## config.mk

```make
export PLATFORM = ihp-sg13g2
export DESIGN_NAME = bounded_rng_flat
export DESIGN_NICKNAME = d
export VERILOG_FILES = /design/src/rtl/rng_pkg.sv /design/src/rtl/bounded_rng_if.sv /design/src/rtl/xorshift_step.sv /design/src/rtl/bounded_rng.sv /design/src/flat_wrapper.sv
export SDC_FILE = /design/constraint.sdc
export NUM_CORES = 1
export LEC_CHECK = 0
export BUFFER_PORTS_ARGS = -buffer_cell sg13g2_buf_2
export CORE_ASPECT_RATIO = 1.75
export CORE_MARGIN = 35
export CORE_UTILIZATION = 53
export DETAILED_ROUTE_END_ITERATION = 7
export GPL_ROUTABILITY_DRIVEN = 1
export PLACE_DENSITY_LB_ADDON = 0.08
export SLEW_MARGIN = 10
export SYNTH_ARGS = -nofsm -noshare
export SYNTH_HDL_FRONTEND = slang
export SYNTH_SLANG_ARGS = --single-unit
```

## constraint.sdc

```tcl
create_clock -name clock -period 2.65 [get_ports clock]
set_input_delay 0.265 -clock clock [delete_from_list [all_inputs] [get_ports clock]]
set_output_delay 0.265 -clock clock [all_outputs]
set_load 0.02 [all_outputs]
```

## src/rtl/rng_pkg.sv

```systemverilog
// Shared types, shift constants and range-mask helper for the bounded random-integer source.
package rng_pkg;

  typedef enum logic [1:0] {
    UNSEEDED,
    IDLE,
    GEN
  } fsm_e;

  localparam int SMEAR_W = 64;

  // Xorshift triples for the supported state widths; any other width falls back to the 16-bit set.
  function automatic int sh_a(input int width);
    case (width)
      32:      return 13;
      64:      return 13;
      default: return 7;
    endcase
  endfunction

  function automatic int sh_b(input int width);
    case (width)
      32:      return 17;
      64:      return 7;
      default: return 9;
    endcase
  endfunction

  function automatic int sh_c(input int width);
    case (width)
      32:      return 5;
      64:      return 17;
      default: return 8;
    endcase
  endfunction

  // Sets every bit at or below the most significant set bit of v.
  function automatic logic [SMEAR_W-1:0] smear_mask(input logic [SMEAR_W-1:0] v);
    logic [SMEAR_W-1:0] m;
    m = v;
    for (int s = 1; s < SMEAR_W; s = s * 2) begin
      m = m | (m >> s);
    end
    return m;
  endfunction

endpackage

```

## src/rtl/bounded_rng_if.sv

```systemverilog
// Request/result handshake between a game controller and the bounded random-integer source.
interface bounded_rng_if #(
  parameter int OUT_W = 6
);
  logic             req;
  logic [OUT_W-1:0] min_n;
  logic [OUT_W-1:0] max_n;
  logic             ready;
  logic             valid;
  logic [OUT_W-1:0] rand_int;

  modport master (
    output req, min_n, max_n,
    input  ready, valid, rand_int
  );

  modport slave (
    input  req, min_n, max_n,
    output ready, valid, rand_int
  );
endinterface

```

## src/rtl/xorshift_step.sv

```systemverilog
// One combinational xorshift step; a non-zero input never maps to zero.
module xorshift_step
  import rng_pkg::*;
#(
  parameter int WIDTH = 16
) (
  input  logic [WIDTH-1:0] cur_state,
  output logic [WIDTH-1:0] next_state
);
  localparam int A = sh_a(WIDTH);
  localparam int B = sh_b(WIDTH);
  localparam int C = sh_c(WIDTH);

  logic [WIDTH-1:0] s1;
  logic [WIDTH-1:0] s2;

  assign s1         = cur_state ^ (cur_state << A);
  assign s2         = s1 ^ (s1 >> B);
  assign next_state = s2 ^ (s2 << C);
endmodule

```

## src/rtl/bounded_rng.sv

```systemverilog
// Seeded xorshift source returning uniform integers in [min_n, max_n) using mask-and-reject
// with a bounded number of attempts before a single-subtract fallback.
module bounded_rng
  import rng_pkg::*;
#(
  parameter int WIDTH   = 16,
  parameter int OUT_W   = 6,
  parameter int MAX_TRY = 8
) (
  input  logic         clock,
  input  logic         reset,
  input  logic         seed_en,
  bounded_rng_if.slave bus,
  output logic         seeded
);
  localparam int TRY_W = (MAX_TRY > 1) ? $clog2(MAX_TRY) : 1;

  fsm_e             fsm;
  fsm_e             fsm_nxt;
  logic [WIDTH-1:0] state;
  logic [WIDTH-1:0] step;
  logic [WIDTH-1:0] seed_cnt;
  logic             seed_en_q;
  logic [OUT_W-1:0] lo;
  logic [OUT_W-1:0] hi;
  logic [TRY_W-1:0] try_cnt;
  logic             valid_q;
  logic [OUT_W-1:0] rand_q;

  logic             seed_rise;
  logic             seed_load;
  logic [OUT_W-1:0] range_w;
  logic [OUT_W-1:0] mask;
  logic [OUT_W-1:0] cand;
  logic             degenerate;
  logic             hit;
  logic             last_try;

  logic             accept;
  logic             produce;
  logic             advance;
  logic             retry;
  logic [OUT_W-1:0] result;

  xorshift_step #(.WIDTH(WIDTH)) u_step (
    .cur_state  (state),
    .next_state (step)
  );

  assign seed_rise  = seed_en & ~seed_en_q;
  assign seed_load  = seed_en_q & ~seed_en;
  assign range_w    = hi - lo;
  assign degenerate = (hi <= lo);
  assign mask       = OUT_W'(smear_mask(SMEAR_W'(range_w - 1'b1)));
  assign cand       = step[OUT_W-1:0] & mask;
  assign hit        = (cand < range_w);
  assign last_try   = (try_cnt == TRY_W'(MAX_TRY - 1));

  assign bus.ready    = (fsm == IDLE);
  assign bus.valid    = valid_q;
  assign bus.rand_int = rand_q;

  // NOTE: every signal written here is given a default first so no path leaves it unassigned,
  // which would otherwise infer a latch.
  always_comb begin
    fsm_nxt = fsm;
    accept  = 1'b0;
    produce = 1'b0;
    advance = 1'b0;
    retry   = 1'b0;
    result  = lo;
    unique case (fsm)
      UNSEEDED: ;
      IDLE: begin
        if (bus.req) begin
          accept  = 1'b1;
          fsm_nxt = GEN;
        end
      end
      GEN: begin
        if (degenerate) begin
          produce = 1'b1;
          fsm_nxt = IDLE;
        end else begin
          advance = 1'b1;
          if (hit) begin
            produce = 1'b1;
            result  = lo + cand;
            fsm_nxt = IDLE;
          end else if (last_try) begin
            // cand < 2*range because the mask is below twice the range, so one subtract suffices.
            produce = 1'b1;
            result  = lo + (cand - range_w);
            fsm_nxt = IDLE;
          end else begin
            retry = 1'b1;
          end
        end
      end
      default: fsm_nxt = UNSEEDED;
    endcase
    // A seed load overrides whatever the FSM was doing, including an in-flight request.
    if (seed_load) begin
      fsm_nxt = IDLE;
      accept  = 1'b0;
      produce = 1'b0;
      advance = 1'b0;
      retry   = 1'b0;
    end
  end

  // NOTE: sequential state uses non-blocking assignments so every register samples pre-edge values.
  always_ff @(posedge clock) begin
    if (reset) fsm <= UNSEEDED;
    else       fsm <= fsm_nxt;
  end

  always_ff @(posedge clock) begin
    if (reset) begin
      state     <= WIDTH'(1);
      seed_cnt  <= '0;
      seed_en_q <= 1'b0;
      seeded    <= 1'b0;
      valid_q   <= 1'b0;
      rand_q    <= '0;
    end else begin
      seed_en_q <= seed_en;
      // The rising-edge cycle is itself the first counted cycle.
      if (seed_rise)    seed_cnt <= WIDTH'(1);
      else if (seed_en) seed_cnt <= seed_cnt + 1'b1;

      if (seed_load) begin
        state  <= (seed_cnt == '0) ? WIDTH'(1) : seed_cnt;
        seeded <= 1'b1;
      end else if (advance) begin
        state <= step;
      end

      valid_q <= produce;
      if (produce) rand_q <= result;
    end
  end

  // NOTE: latched bounds and the attempt counter are always written on accept before they are
  // read, so they carry no reset.
  always_ff @(posedge clock) begin
    if (accept) begin
      lo      <= bus.min_n;
      hi      <= bus.max_n;
      try_cnt <= '0;
    end else if (retry) begin
      try_cnt <= try_cnt + 1'b1;
    end
  end
endmodule

```

## src/flat_wrapper.sv

```systemverilog
// flat-port wrapper written by rule: the top's interface ports become plain ports
module bounded_rng_flat import rng_pkg::*;
#(
  parameter int WIDTH   = 16,
  parameter int OUT_W   = 6,
  parameter int MAX_TRY = 8
)
  (clock, reset, seed_en, seeded, bus_req, bus_min_n, bus_max_n, bus_ready, bus_valid, bus_rand_int);
  bounded_rng_if #(.OUT_W(OUT_W)) bus_i ();
  input  logic clock;
  input  logic reset;
  input  logic seed_en;
  output logic seeded;
  input wire logic [$bits(bus_i.req)-1:0] bus_req;
  input wire logic [$bits(bus_i.min_n)-1:0] bus_min_n;
  input wire logic [$bits(bus_i.max_n)-1:0] bus_max_n;
  output wire logic [$bits(bus_i.ready)-1:0] bus_ready;
  output wire logic [$bits(bus_i.valid)-1:0] bus_valid;
  output wire logic [$bits(bus_i.rand_int)-1:0] bus_rand_int;
  assign bus_i.req = bus_req;
  assign bus_i.min_n = bus_min_n;
  assign bus_i.max_n = bus_max_n;
  assign bus_ready = bus_i.ready;
  assign bus_valid = bus_i.valid;
  assign bus_rand_int = bus_i.rand_int;
  bounded_rng #(.WIDTH(WIDTH), .OUT_W(OUT_W), .MAX_TRY(MAX_TRY)) u_core (.clock(clock), .reset(reset), .seed_en(seed_en), .bus(bus_i), .seeded(seeded));
endmodule
```

== Yosys cells after proc, flatten, opt, wreduce, memory -nomap -nowiden ==
Cells that the tools add are included.

* Register bits: 58
* Output and inout bits: 9
* Logic and storage cells: 83

* Add/subtract/negate cells: 7
* Magnitude comparators: 2
* Equality and inequality tests: 8
* Mux-type cells: 31
* Bitwise gates (word level): 15
* Reductions and logical operators: 8

{| class="wikitable"
|+ Operators with widths
! cell !! number
|-
| OR 64 x 62 -> 64 bit || 1
|-
| OR 64 x 63 -> 64 bit || 1
|-
| OR 62 x 60 -> 62 bit || 1
|-
| OR 54 bit || 1
|-
| two-way mux 16 bit || 3
|-
| OR 38 bit || 1
|-
| bitwise XOR 16 bit || 2
|-
| two-way mux 6 bit || 4
|-
| two-way mux 1 bit || 19
|-
| adder 16 x 1 -> 16 bit, second input constant || 1
|-
| logical NOT 16 bit || 1
|-
| bitwise XOR 16 x 7 -> 16 bit || 1
|-
| adder 6 bit || 2
|-
| subtractor 6 bit || 2
|-
| two-way mux 2 bit || 4
|-
| subtractor 6 x 1 -> 7 bit, second input constant || 1
|-
| AND 6 bit || 1
|-
| less-or-equal comparator 6 bit || 1
|-
| less-than comparator 6 bit || 1
|-
| OR 6 bit || 1
|-
| case mux 2 bit (3 select lines) || 1
|-
| AND reduction 3 bit || 2
|-
| != test 5 x 1 -> 1 bit, second input constant || 1
|-
| != test 4 x 1 -> 1 bit, second input constant || 1
|-
| other kinds (12) || 17
|}

== Longest topological paths before layout ==
Gate-level depths: netlist (run 1).

* Depth after elaboration: 15
* Gate-level depth with buffers: 19

== Hierarchy ==
A second synthesis (run 1) with hierarchy kept.

* Cell total of the unflattened synthesis: 594
* Area total of the unflattened synthesis: 8213.4 um^2

{| class="wikitable"
|+ By module, submodules not included
! module !! instances !! cells each !! area an instance (um^2)
|-
| bounded_rng || 1 || 569 || 7850.5
|-
| xorshift_step || 1 || 25 || 362.9
|}

== Least setup slack after synthesis (run 1) ==
OpenSTA, ideal clock, no wires.

* Path type: register to register
* Start: register u_core.hi[0]
* End: register u_core.rand_q[3] (netlist: u_core.bus.rand_int[3])
* Library setup time: 127 ps
* Arrival: 2168 ps
* Data required time: 2523 ps
* Path slack: 355 ps
* Stages on the path, launching flop included: 18
* Buffers on the path: 4
* Period minus slack after synthesis: 2295 ps
* Path through: dfrbpq_1 nand2b_2 buf_8 a221oi_1 nand3b_1 a221oi_1 buf_4 or3_1 buf_2 mux2_1 and4_1 nand3_1 buf_4 mux2_1 nand4_1 mux2_1 a21o_1 o21ai_1

* Cells in the longest elaborated chain, start to end: 15
* Elaborated cells between the ends (all ways): 22
* Classes of those cells: 5 x add/sub; 2 x order compare; 8 x mux; 7 x bitwise

{| class="wikitable"
|+ Ends and longest elaborated chain
! item !! RTL line !! text
|-
| from (decl) || bounded_rng.sv:25 || <nowiki>logic [OUT_W-1:0] hi;</nowiki>
|-
| from (signal assigned) || bounded_rng.sv:149 || <nowiki>hi <= bus.max_n;</nowiki>
|-
| subtractor 6 bit || bounded_rng.sv:52 || <nowiki>assign range_w = hi - lo;</nowiki>
|-
| subtractor 6 x 1 -> 7 bit || bounded_rng.sv:54 || <nowiki>assign mask = OUT_W'(smear_mask(SMEAR_W'(range_w - 1'b1)));</nowiki>
|-
| OR 64 x 63 -> 64 bit || rng_pkg.sv:42 || <nowiki>m = m | (m >> s);</nowiki>
|-
| OR 64 x 62 -> 64 bit || rng_pkg.sv:42 ||
|-
| OR 62 x 60 -> 62 bit || rng_pkg.sv:42 ||
|-
| OR 54 bit || rng_pkg.sv:42 ||
|-
| OR 38 bit || rng_pkg.sv:42 ||
|-
| OR 6 bit || rng_pkg.sv:42 ||
|-
| AND 6 bit || bounded_rng.sv:55 || <nowiki>assign cand = step[OUT_W-1:0] & mask;</nowiki>
|-
| subtractor 6 bit || bounded_rng.sv:93 || <nowiki>result = lo + (cand - range_w);</nowiki>
|-
| adder 6 bit || bounded_rng.sv:93 ||
|-
| two-way mux 6 bit || bounded_rng.sv:90 || <nowiki>end else if (last_try) begin</nowiki>
|-
| two-way mux 6 bit || bounded_rng.sv:86 || <nowiki>if (hit) begin</nowiki>
|-
| two-way mux 6 bit || bounded_rng.sv:81 || <nowiki>if (degenerate) begin</nowiki>
|-
| two-way mux 6 bit || bounded_rng.sv:72 || <nowiki>unique case (fsm)</nowiki>
|-
| to (signal assigned) || bounded_rng.sv:140 || <nowiki>if (produce) rand_q <= result;</nowiki>
|-
| to (decl) || bounded_rng.sv:28 || <nowiki>logic [OUT_W-1:0] rand_q;</nowiki>
|}

Several ways; a longest one is shown, not always the timed one.
A chain may end at the register's enable or synchronous reset.

== Worst setup path after layout (run 1) ==
* Start: register u_core.lo[3]
* End: register u_core.rand_q[4] (netlist: u_core.bus.rand_int[4])

* Cells in the longest elaborated chain, start to end: 15
* Elaborated cells between the ends (all ways): 22
* Classes of those cells: 5 x add/sub; 2 x order compare; 8 x mux; 7 x bitwise

{| class="wikitable"
|+ Ends and longest elaborated chain
! item !! RTL line !! text
|-
| from (decl) || bounded_rng.sv:24 || <nowiki>logic [OUT_W-1:0] lo;</nowiki>
|-
| from (signal assigned) || bounded_rng.sv:148 || <nowiki>lo <= bus.min_n;</nowiki>
|-
| subtractor 6 bit || bounded_rng.sv:52 ||
|-
| subtractor 6 x 1 -> 7 bit || bounded_rng.sv:54 ||
|-
| OR 64 x 63 -> 64 bit || rng_pkg.sv:42 ||
|-
| OR 64 x 62 -> 64 bit || rng_pkg.sv:42 ||
|-
| OR 62 x 60 -> 62 bit || rng_pkg.sv:42 ||
|-
| OR 54 bit || rng_pkg.sv:42 ||
|-
| OR 38 bit || rng_pkg.sv:42 ||
|-
| OR 6 bit || rng_pkg.sv:42 ||
|-
| AND 6 bit || bounded_rng.sv:55 ||
|-
| subtractor 6 bit || bounded_rng.sv:93 ||
|-
| adder 6 bit || bounded_rng.sv:93 ||
|-
| two-way mux 6 bit || bounded_rng.sv:90 ||
|-
| two-way mux 6 bit || bounded_rng.sv:86 ||
|-
| two-way mux 6 bit || bounded_rng.sv:81 ||
|-
| two-way mux 6 bit || bounded_rng.sv:72 ||
|}

Several ways; a longest one is shown, not always the timed one.

==> flow_metrics.py, run 1 <==
metrics = {
    "status": {
        "status": "finished, violations left",
        "violations": "fanout limit",
    },
    "floorplanning": {
        "die-area_sq_um": 40900,
        "tap_cells": 0,
        "top_level_ports": 25,
        "num_rows": 44,
        "initial_core_util_pct": 55.0,
        "die_h_um": 242,
        "core_sq_um": 16400,
        "die_w_um": 169,
    },
    "drt": {
        "ant_nets": 0,
        "firstDrtPassIters": 4,
        "drtIter0Drc": 413,
        "via_per_inst": 6.25,
        "num_vias": 5128,
        "wl_per_cell_um": 24.0,
        "wl_um": 19700,
        "drc": 0,
    },
    "finish": {
        "area_growth_pct": 18.6,
        "multi_input_area_sq_um": 5560,
        "final_nets": 832,
        "seqCellArea_sq_um": 2850,
        "n_fill_cell": 872,
        "drive_above_1_share_pct": 10.1,
        "antenna_cells": 0,
    },
    "sta": {
        "worst_hold_slack_ns": 0.128,
        "finalCritPeriodShare_pct": 96.1,
        "slew_headroom_pct": 85.5,
        "setup-tns-final_ns": 0,
        "period_minus_slack_ns": 2.55,
        "max_slew.worst_pin.slew_ns": 0.364,
        "fmax_mhz": 393,
        "skew_ns": 0.00768,
        "fin_ws_ns": 0.102,
        "final_hold_viol_count": 0,
        "slew_viol_final": 0,
        "drv_fanout": 1,
        "setup_viol": 0,
    },
    "placement": {
        "dp_hpwl_um": 15900,
        "place_ws_ns": -0.0414,
        "gp_congestion": 0.484,
        "port_buffers": 24,
    },
    "global_route": {
        "grtUsageTotal_pct": 6.41,
        "antenna_found_initial": 0,
        "grt_pass1_vias": 4521,
        "grt_pass1_wl_um": 29700,
        "grt_overflow_total": 0,
        "grt_max_degree": 17,
    },
    "synth": {
        "ys_ff_latch": 58,
        "synthCells": 670,
        "ys_types": 38,
        "synth_ff_type": "dfrbpq_1",
        "syn_area_sq_um": 9010,
        "ys_seq_area_share_pct": 31.5,
        "netlist.area_leader.share_pct": 31.5,
        "synth_area_leaders": "dfrbpq_1, nor2_1, xnor2_1",
        "synth_top_area_cell": "dfrbpq_1",
        "syn_avg_cell_area_sq_um": 13.4,
        "yosys_warnings": 1,
    },
    "worst_setup_path": {
        "required_ns": 2.82,
        "startpoint_type": "register",
        "cp.arrival_ns": 2.72,
        "critPathKind": "register to register",
        "crit_fanout": 8,
        "critical_path.endpoint_type": "register",
    },
    "power_and_ir_drop": {
        "swShare_pct": 35.6,
        "power.density_nw_per_um2": 456,
        "seqPwrFrac_pct": 28.4,
        "combPwrFrac_pct": 46.0,
        "p_leak_nw": 410,
        "switchingPower_w": 0.00173,
        "p_clk_share_pct": 25.6,
        "peakVddDrop_mv": 4.69,
        "internal_power_w": 0.00314,
    },
    "clock_network": {
        "cts_hold_buf": 0,
        "cts_max_path_buffers": 2,
        "clk_latency_ns": 0.30,
        "cts_tree": "done",
        "root_buffer": "buf_8",
        "cts_sinks": 58,
        "ctsHtreeMaxLevel": 4,
        "cts_buffers": 17,
        "clkTransAtPathRegs_ns": 0.03,
    },
    "hold_path": {
        "worstHoldPathType": "input pin to register",
    },
    "flow_run": {
        "max-cap-violations": 0,
    },
}
## power by group through the flow
stage / Combinational [W] / Sequential, W / Clock (W)
after floorplan: 0.00167 / 0.00133 / 0
after global placement: 0.00197 / 0.00138 / 0
after detailed placement: 0.00200 / 0.00139 / 0
after CTS: 0.00203 / 0.00138 / 0.00127
after global routing: 0.00242 / 0.00139 / 0.00131
final: 0.00224 / 0.00138 / 0.00125
## cells in the mapped netlist, types with 15 or more instances
| cell | n |
|---|---|
| nor3_1 | 28 |
| inv_1 | 18 |
| nor2b_1 | 15 |
| xnor2_1 | 48 |
| nand3_1 | 30 |
| nand2_1 | 51 |
| dfrbpq_1 | 58 |
| a21oi_1 | 40 |
| buf_1 | 28 |
| nor2_1 | 106 |
| nand2b_1 | 17 |
| xor2_1 | 36 |
| o21ai_1 | 53 |
## worst paths after layout
check / from / to / slack, ns / depth (start not counted)
worst min-delay path: bus_min_n[2] / u_core.lo[2] / 0.13 / 3
worst min register to register: u_core.bus.rand_int[1] / u_core.bus.rand_int[1] / 0.29 / 2
worst max register to register: u_core.lo[3] / u_core.bus.rand_int[4] / 0.10 / 18
worst max-delay path: u_core.lo[3] / u_core.bus.rand_int[4] / 0.10 / 18
## per-stage QoR
step | cell area [sq um] | util [%] | cells | total power [W]
after floorplan | 9420 | - | 727 | 0.00299
after global placement | 9580 | 58.6 | 763 | 0.00335
after detailed placement | 9580 | 58.6 | 763 | 0.00338
after CTS | 10400 | 63.6 | 791 | 0.00467
after global routing | 10700 | 65.3 | 820 | 0.00512
final | 10700 | 65.3 | 820 | 0.00487
## worst max-delay path, cell delays in order, from the launching register on
cell and delay (ns):
dfrbpq_2 0.23, nor2b_2 0.14, nor3_1 0.16, nand3b_1 0.16, a221oi_1 0.23, buf_1 0.13, buf_1 0.07, a221oi_1 0.07
buf_2 0.13, buf_1 0.08, a21o_1 0.12, a22oi_1 0.17, xor2_1 0.18, buf_1 0.10, nand2_1 0.05, nor4_1 0.12
nand3b_1 0.11, a221oi_1 0.09, a21oi_1 0.09
## logic make-up (layout without fill, tap and decap cells)
logic type / Yosys count / in the layout / share of synthesized area [%]
multiplexers: 13 / 13 / 2.62
AO/OA/AOI/OAI: 130 / 130 / 14.8
flip-flops: 58 / 58 / 31.5
AND/OR/NAND/NOR: 315 / 315 / 30.5
other: 1 / 58 / 0.0806
buffers and inverters: 69 / 162 / 6.89
XOR/XNOR: 84 / 84 / 13.5
## layout by cell type, fill, tap and decap left out, drive strengths merged
cell type	n
a21o	12
a21oi	45
a221oi	13
a22oi	7
and2	6
and3	6
and4	3
buf	137
dfrbpq	58
inv	25
mux2	13
nand2	54
nand2b	19
nand3	30
nand3b	5
nand4	11
nor2	112
nor2b	17
nor3	29
nor4	11
o21ai	53
or2	4
or3	4
or4	4
tiehi	58
xnor2	48
xor2	36
## sequential cells by signal (all words and copies together), names as in the netlist
register,cells
u_core.bus.valid,1
u_core.seed_cnt,16
u_core.state,16
u_core.fsm,2
u_core.hi,6
u_core.try_cnt,3
u_core.seed_en_q,1
u_core.bus.rand_int,6
u_core.lo,6
u_core.seeded,1
## final cells by class
type,count,share of cell area (%)
Tie cell,58,3.94
Sequential cell,58,26.7
Clock inverter,6,0.306
Inverter,19,0.985
Timing Repair Buffer,120,8.94
Clock buffer,17,7.02
Multi-Input combinational cell,542,52.1
## routing by layer
| metal | vias up | wire length [um] | part of all wire [%] | global-route usage, % |
|---|---|---|---|---|
| Metal5 | - | 13 | 0.066 | 0 |
| Metal4 | 2 | 2020 | 10 | 0.358 |
| Metal3 | 274 | 6500 | 33 | 7.40 |
| Metal2 | 2292 | 11200 | 57 | 19.3 |
| Metal1 | 2560 | - | - | - |
## what timing repair did
| item | CTS | global route |
|---|---|---|
| endpoints found under the setup margin | 2 | 6 |
| setup buffers | 5 | 29 |
| gates resized for setup | 0 | 15 |
| pin swaps | 3 | 16 |
No activity file was read; power rests on OpenSTA's default activity.
==> inputs of run 2 (changes only) <==
Settings changed: ABC_CLOCK_PERIOD_IN_PS set to 2650, BUFFER_PORTS_ARGS -buffer_cell sg13g2_buf_2 to unset, DONT_BUFFER_PORTS set to 1, RECOVER_POWER set to 50.
==> run 2 against run 1 <==
  * The run still ends with fanout limit unresolved
  * Non-clock buffer count down 38
  * Clock skew down 0.0013 ns
  * Sequential cell count unchanged
  * Critical path type unchanged
  * Global-route usage up 0.076 points
  * Design area down 3.1%
  * Highest routed layer unchanged
  * Sequential power about the same
  * Largest cell class unchanged
  * Worst setup slack better by 0.045 ns
  * Fmax up 1.8%
  * Clock power about the same
==> flow_metrics.py, run 2 (synthesis gave the netlist of run 1 again) <==
metrics = {
    "drt": {
        "drtIter0Drc": 388,
        "via_per_inst": 6.48,
        "wl_per_cell_um": 25.2,
        "wl_um": 19700,
        "ant_nets": 0,
        "drc": 0,
        "firstDrtPassIters": 4,
        "num_vias": 5067,
    },
    "worst_setup_path": {
        "startpoint_type": "register",
        "cp_slowest_stage_delay_ns": 0.30,
        "critical_path.endpoint_type": "register",
        "critPathKind": "register to register",
        "required_ns": 2.82,
        "slowest_stage": "dfrbpq_1",
        "crit_fanout": 8,
        "crit_chain": "nand2b_2 -> nand3_1 -> nor2b_1 -> a221oi_1 -> buf_2 -> a221oi_1 -> buf_1 -> nand2_2 -> xor2_1 -> buf_1 -> a21o_1 -> nand3_1 -> mux2_1 -> a221oi_1 -> o21ai_1",
        "cp.arrival_ns": 2.68,
        "crit_top_cell": "a221oi_1",
    },
    "power_and_ir_drop": {
        "p_leak_nw": 426,
        "peakVddDrop_mv": 18.3,
        "power.density_nw_per_um2": 467,
        "p_total_w": 0.00483,
    },
    "clock_network": {
        "cts_hold_buf": 0,
        "cts_sinks": 58,
        "cts_max_path_buffers": 2,
        "cts_tree": "done",
        "ctsHtreeMaxLevel": 4,
        "clk_latency_ns": 0.29,
        "root_buffer": "buf_8",
        "cts_buffers": 17,
        "clkTransAtPathRegs_ns": 0.03,
    },
    "global_route": {
        "grt_pass1_wl_um": 30000,
        "antenna_found_initial": 0,
        "grt_pass1_vias": 4541,
        "grt_overflow_total": 0,
        "grt_max_degree": 25,
        "grtUsageTotal_pct": 6.48,
    },
    "status": {
        "violations": "fanout limit",
        "status": "finished, violations left",
    },
    "floorplanning": {
        "die_w_um": 169,
        "top_level_ports": 25,
        "core_sq_um": 16400,
        "tap_cells": 0,
        "initial_core_util_pct": 55.0,
        "die-area_sq_um": 40900,
        "num_rows": 44,
        "die_h_um": 242,
    },
    "finish": {
        "drive_above_1_share_pct": 7.80,
        "fin_cells": 782,
        "final_nets": 794,
        "reg_top3": "u_core.seed_cnt (16), u_core.state (16)",
        "antenna_cells": 0,
        "final_area_sq_um": 10300,
        "area_growth_pct": 14.9,
        "n_fill_cell": 890,
        "layout_common_cells": "nor2_1, buf_1, tiehi",
        "layout_commonest_cell": "nor2_1",
    },
    "sta": {
        "fmax_mhz": 400,
        "worst_hold_slack_ns": 0.0284,
        "slew_headroom_pct": 83.8,
        "skew_ns": 0.00643,
        "setup_viol": 0,
        "drv_fanout": 1,
        "setup-tns-final_ns": 0,
        "max_slew.worst_pin.slew_ns": 0.405,
        "period_minus_slack_ns": 2.50,
        "final_hold_viol_count": 0,
        "finalCritPeriodShare_pct": 94.5,
        "slew_viol_final": 0,
    },
    "placement": {
        "place_area_sq_um": 9320,
        "dp_hpwl_um": 15700,
        "gp_congestion": 0.504,
        "placedCellCount": 734,
        "port_buffers": 0,
    },
    "hold_path": {
        "worstHoldPathType": "input pin to register",
    },
    "flow_run": {
        "max-cap-violations": 0,
    },
}
==> run 2: timing repair <==
action                                  in CTS  in global routing
resized for setup                            0                 19
endpoints found under the setup margin       0                  9
hold endpoints to repair                     0                  0
setup buffers                                0                 25
==> run 2: critical path, delay by kind of cell (launching register included) <==
kind            cells  cell delay (ns)
compound gates      5             0.74
xor+xnor            1             0.15
buf+inv             3             0.43
flops               1             0.30
mux                 1             0.15
simple gates        5             0.61
==> run 2: power breakdown <==
part           switching, W  total (W)  internal (W)
registers         0.0000817    0.00138       0.00130
logic               0.00131    0.00219      0.000887
clock network      0.000353    0.00126      0.000908
total               0.00174    0.00483       0.00309
==> run 2: path summary, 6_finish.rpt <==
| kind | from | to | slack [ns] | depth (start not counted) |
|---|---|---|---|---|
| setup / recovery | u_core.hi[2] | u_core.bus.rand_int[5] | 0.15 | 15 |
| hold / removal | reset | u_core.bus.rand_int[2] | 0.03 | 1 |
| setup reg to reg | u_core.hi[2] | u_core.bus.rand_int[5] | 0.15 | 15 |
| hold reg to reg | u_core.seed_cnt[14] | u_core.state[14] | 0.32 | 2 |
==> run 2: through the flow <==
step / worst slack (ns) / util [%]
after global placement: 0.103 / 57.0
after detailed placement: 0.0838 / 57.0
after global routing: -0.00699 / 63.2
after floorplan: 0.355 / -
final: 0.147 / 63.2
after CTS: 0.0591 / 61.7
==> run 2: final cells by class <==
class | count | area, sq um | area share [%]
clock buffers | 17 | 749 | 7.24
clock inverters | 6 | 32.7 | 0.316
inverters | 19 | 107 | 1.03
multi-input cells | 542 | 5560 | 53.7
flip-flops and latches | 58 | 2850 | 27.5
tie cells | 58 | 421 | 4.07
repair buffers | 82 | 633 | 6.12
==> run 2: per-layer routing <==
layer | global-route usage [%] | routed length, um | vias to the layer above
Metal5 | 0 | 3 | -
Metal3 | 7.36 | 6410 | 310
Metal4 | 0.662 | 2340 | 2
Metal1 | - | - | 2482
Metal2 | 19.4 | 10900 | 2273
==> inputs of run 3 (changes only) <==
Settings changed: ABC_CLOCK_PERIOD_IN_PS 2650 to 2600, CAP_MARGIN set to 20, SKIP_CTS_REPAIR_TIMING set to 1.
Clock period 2.65 ns to 2.6 ns, I/O delays scaled along.
==> run 3 against run 2 <==
  * The run still ends with fanout limit unresolved
  * Cell count grew 1.9%
  * Critical path depth increased by 1
  * Power rose by 3.0%
  * Die area unchanged
  * Clock skew fell by 0.0018 ns
  * Global-route usage shrank 0.062 points
  * First-iteration DRC count grew 8.5%
  * Worst setup slack got worse by 0.045 ns
  * Count of clock-buffer cells in the layout unchanged
  * Fmax up 0.21%
  * Largest cell class unchanged
  * Largest power group unchanged
  * Combinational power is 5% higher
==> flow_metrics.py, run 3 (synthesis gave the netlist of run 1 again) <==
metrics = {
    "drt": {
        "ant_nets": 0,
        "drc": 0,
        "wl_per_cell_um": 24.8,
        "num_vias": 5046,
        "wl_um": 19700,
        "via_per_inst": 6.33,
        "drtIter0Drc": 421,
        "firstDrtPassIters": 5,
    },
    "worst_setup_path": {
        "crit_chain": "nand2b_2 -> buf_1 -> a21oi_1 -> nor4_1 -> o21ai_1 -> a221oi_1 -> or3_1 -> a221oi_1 -> or4_1 -> nand2_2 -> buf_4 -> o21ai_1 -> buf_1 -> nor2_2 -> nand4_1 -> o21ai_1",
        "crit_fanout": 7,
        "setup.worst_path.end": "u_core.bus.rand_int[5]",
        "r2r_end": "u_core.bus.rand_int[5]",
        "critPathKind": "register to register",
        "r2r_slack_ns": 0.10,
        "slowest_stage": "or4_1",
        "cp_slowest_stage_delay_ns": 0.25,
        "crit_top_cell": "o21ai_1",
        "required_ns": 2.76,
        "cp.arrival_ns": 2.66,
        "r2r_start": "u_core.hi[0]",
        "critical_path.endpoint_type": "register",
        "rr_worst_depth": 16,
        "crit_start": "u_core.hi[0]",
        "startpoint_type": "register",
    },
    "floorplanning": {
        "die_h_um": 242,
        "die-area_sq_um": 40900,
        "die_w_um": 169,
        "core_sq_um": 16400,
        "tap_cells": 0,
        "initial_core_util_pct": 55.0,
        "top_level_ports": 25,
        "num_rows": 44,
    },
    "status": {
        "status": "finished, violations left",
        "violations": "fanout limit",
    },
    "finish": {
        "layout_common_cells": "nor2_1, buf_1, tiehi",
        "seqCellArea_sq_um": 2840,
        "area_growth_pct": 16.4,
        "drive_above_1_share_pct": 8.16,
        "layout_commonest_cell": "nor2_1",
        "final_nets": 809,
        "reg_top3": "u_core.seed_cnt (16), u_core.state (16)",
        "multi_input_area_sq_um": 5570,
        "antenna_cells": 0,
        "n_fill_cell": 889,
    },
    "sta": {
        "drv_fanout": 1,
        "worst_hold_slack_ns": 0.0247,
        "slew_headroom_pct": 85.4,
        "slew_viol_final": 0,
        "setup_viol": 0,
        "fmax_mhz": 400,
        "max_slew.worst_pin.slew_ns": 0.366,
        "finalCritPeriodShare_pct": 96.1,
        "final_hold_viol_count": 0,
        "rsz0062_at_grt": "true",
        "skew_ns": 0.00461,
        "period_minus_slack_ns": 2.50,
    },
    "hold_path": {
        "worstHoldPathType": "input pin to register",
    },
    "global_route": {
        "antenna_found_initial": 0,
        "grt_max_degree": 25,
        "grt_overflow_total": 0,
        "grt_pass1_wl_um": 30000,
        "grt_pass1_vias": 4560,
        "grtUsageTotal_pct": 6.42,
    },
    "clock_network": {
        "clkTransAtPathRegs_ns": 0.03,
        "clk_latency_ns": 0.29,
        "root_buffer": "buf_8",
        "cts_max_path_buffers": 2,
        "cts_sinks": 58,
        "ctsHtreeMaxLevel": 4,
        "cts_buffers": 17,
        "cts_tree": "done",
    },
    "placement": {
        "gp_congestion": 0.507,
        "port_buffers": 0,
        "dp_hpwl_um": 15700,
    },
    "power_and_ir_drop": {
        "p_total_w": 0.00498,
        "p_leak_nw": 419,
        "power.density_nw_per_um2": 475,
        "peakVddDrop_mv": 12.1,
    },
    "flow_run": {
        "max-cap-violations": 0,
    },
}
-- run 3: changes by cell type in the layout (fill, tap and decap cells not counted), sizes merged --
| cell | change |
|---|---|
| buf | +15 |
-- run 3: where the power goes --
group	switching, W	total [W]	internal, W
sequential	0.0000851	0.00141	0.00132
combinational	0.00134	0.00230	0.000959
clock	0.000353	0.00128	0.000926
-- run 3: metrics by stage --
step	std cells	worst slack, ns	cell area (sq um)	utilization, %	setup TNS (ns)
2_1_floorplan	727	0.305	9420	-	0
3_3_place_gp	742	0.0977	9400	57.5	0
3_5_place_dp	742	0.0181	9400	57.5	0
4_1_cts	765	-0.00525	10200	62.2	-0.00525
5_1_grt	797	-0.0672	10500	64.1	-0.336
6_report	797	0.102	10500	64.1	0
-- run 3: layout make-up --
| type | count | share of cell area [%] |
|---|---|---|
| Clock buffer | 17 | 7.15 |
| Sequential cell | 58 | 27.1 |
| Tie cell | 58 | 4.01 |
| Clock inverter | 6 | 0.311 |
| Timing Repair Buffer | 97 | 7.28 |
| Multi-Input combinational cell | 542 | 53.1 |
| Inverter | 19 | 1.02 |
-- run 3: worst max-delay path: cells and delay by family (launching register included) --
| family | cells | cell delay [ns] |
|---|---|---|
| AND/OR/NAND/NOR | 7 | 1.00 |
| AO/OA/AOI/OAI | 6 | 0.78 |
| buffers and inverters | 3 | 0.38 |
| flip-flops | 1 | 0.21 |
-- run 3: how the worst min path moves through the flow --
| stage | from | to | slack, ns | depth (start not counted) |
|---|---|---|---|---|
| floorplan | u_core.try_cnt[2] | u_core.try_cnt[2] | 0.29 | 2 |
| global placement | u_core.try_cnt[2] | u_core.try_cnt[2] | 0.30 | 2 |
| detailed placement | u_core.try_cnt[2] | u_core.try_cnt[2] | 0.31 | 2 |
| CTS | reset | u_core.bus.rand_int[2] | 0.03 | 1 |
| global route | reset | u_core.bus.rand_int[2] | 0.02 | 1 |
| finish | reset | u_core.bus.rand_int[2] | 0.02 | 1 |
-- run 3: routing by layer --
layer   vias up  GRT usage [%]  wire length (um)
Metal3      258           7.85              6710
Metal5        -              0                35
Metal4        7          0.477              2210
Metal1     2512              -                 -
Metal2     2269           18.6             10800
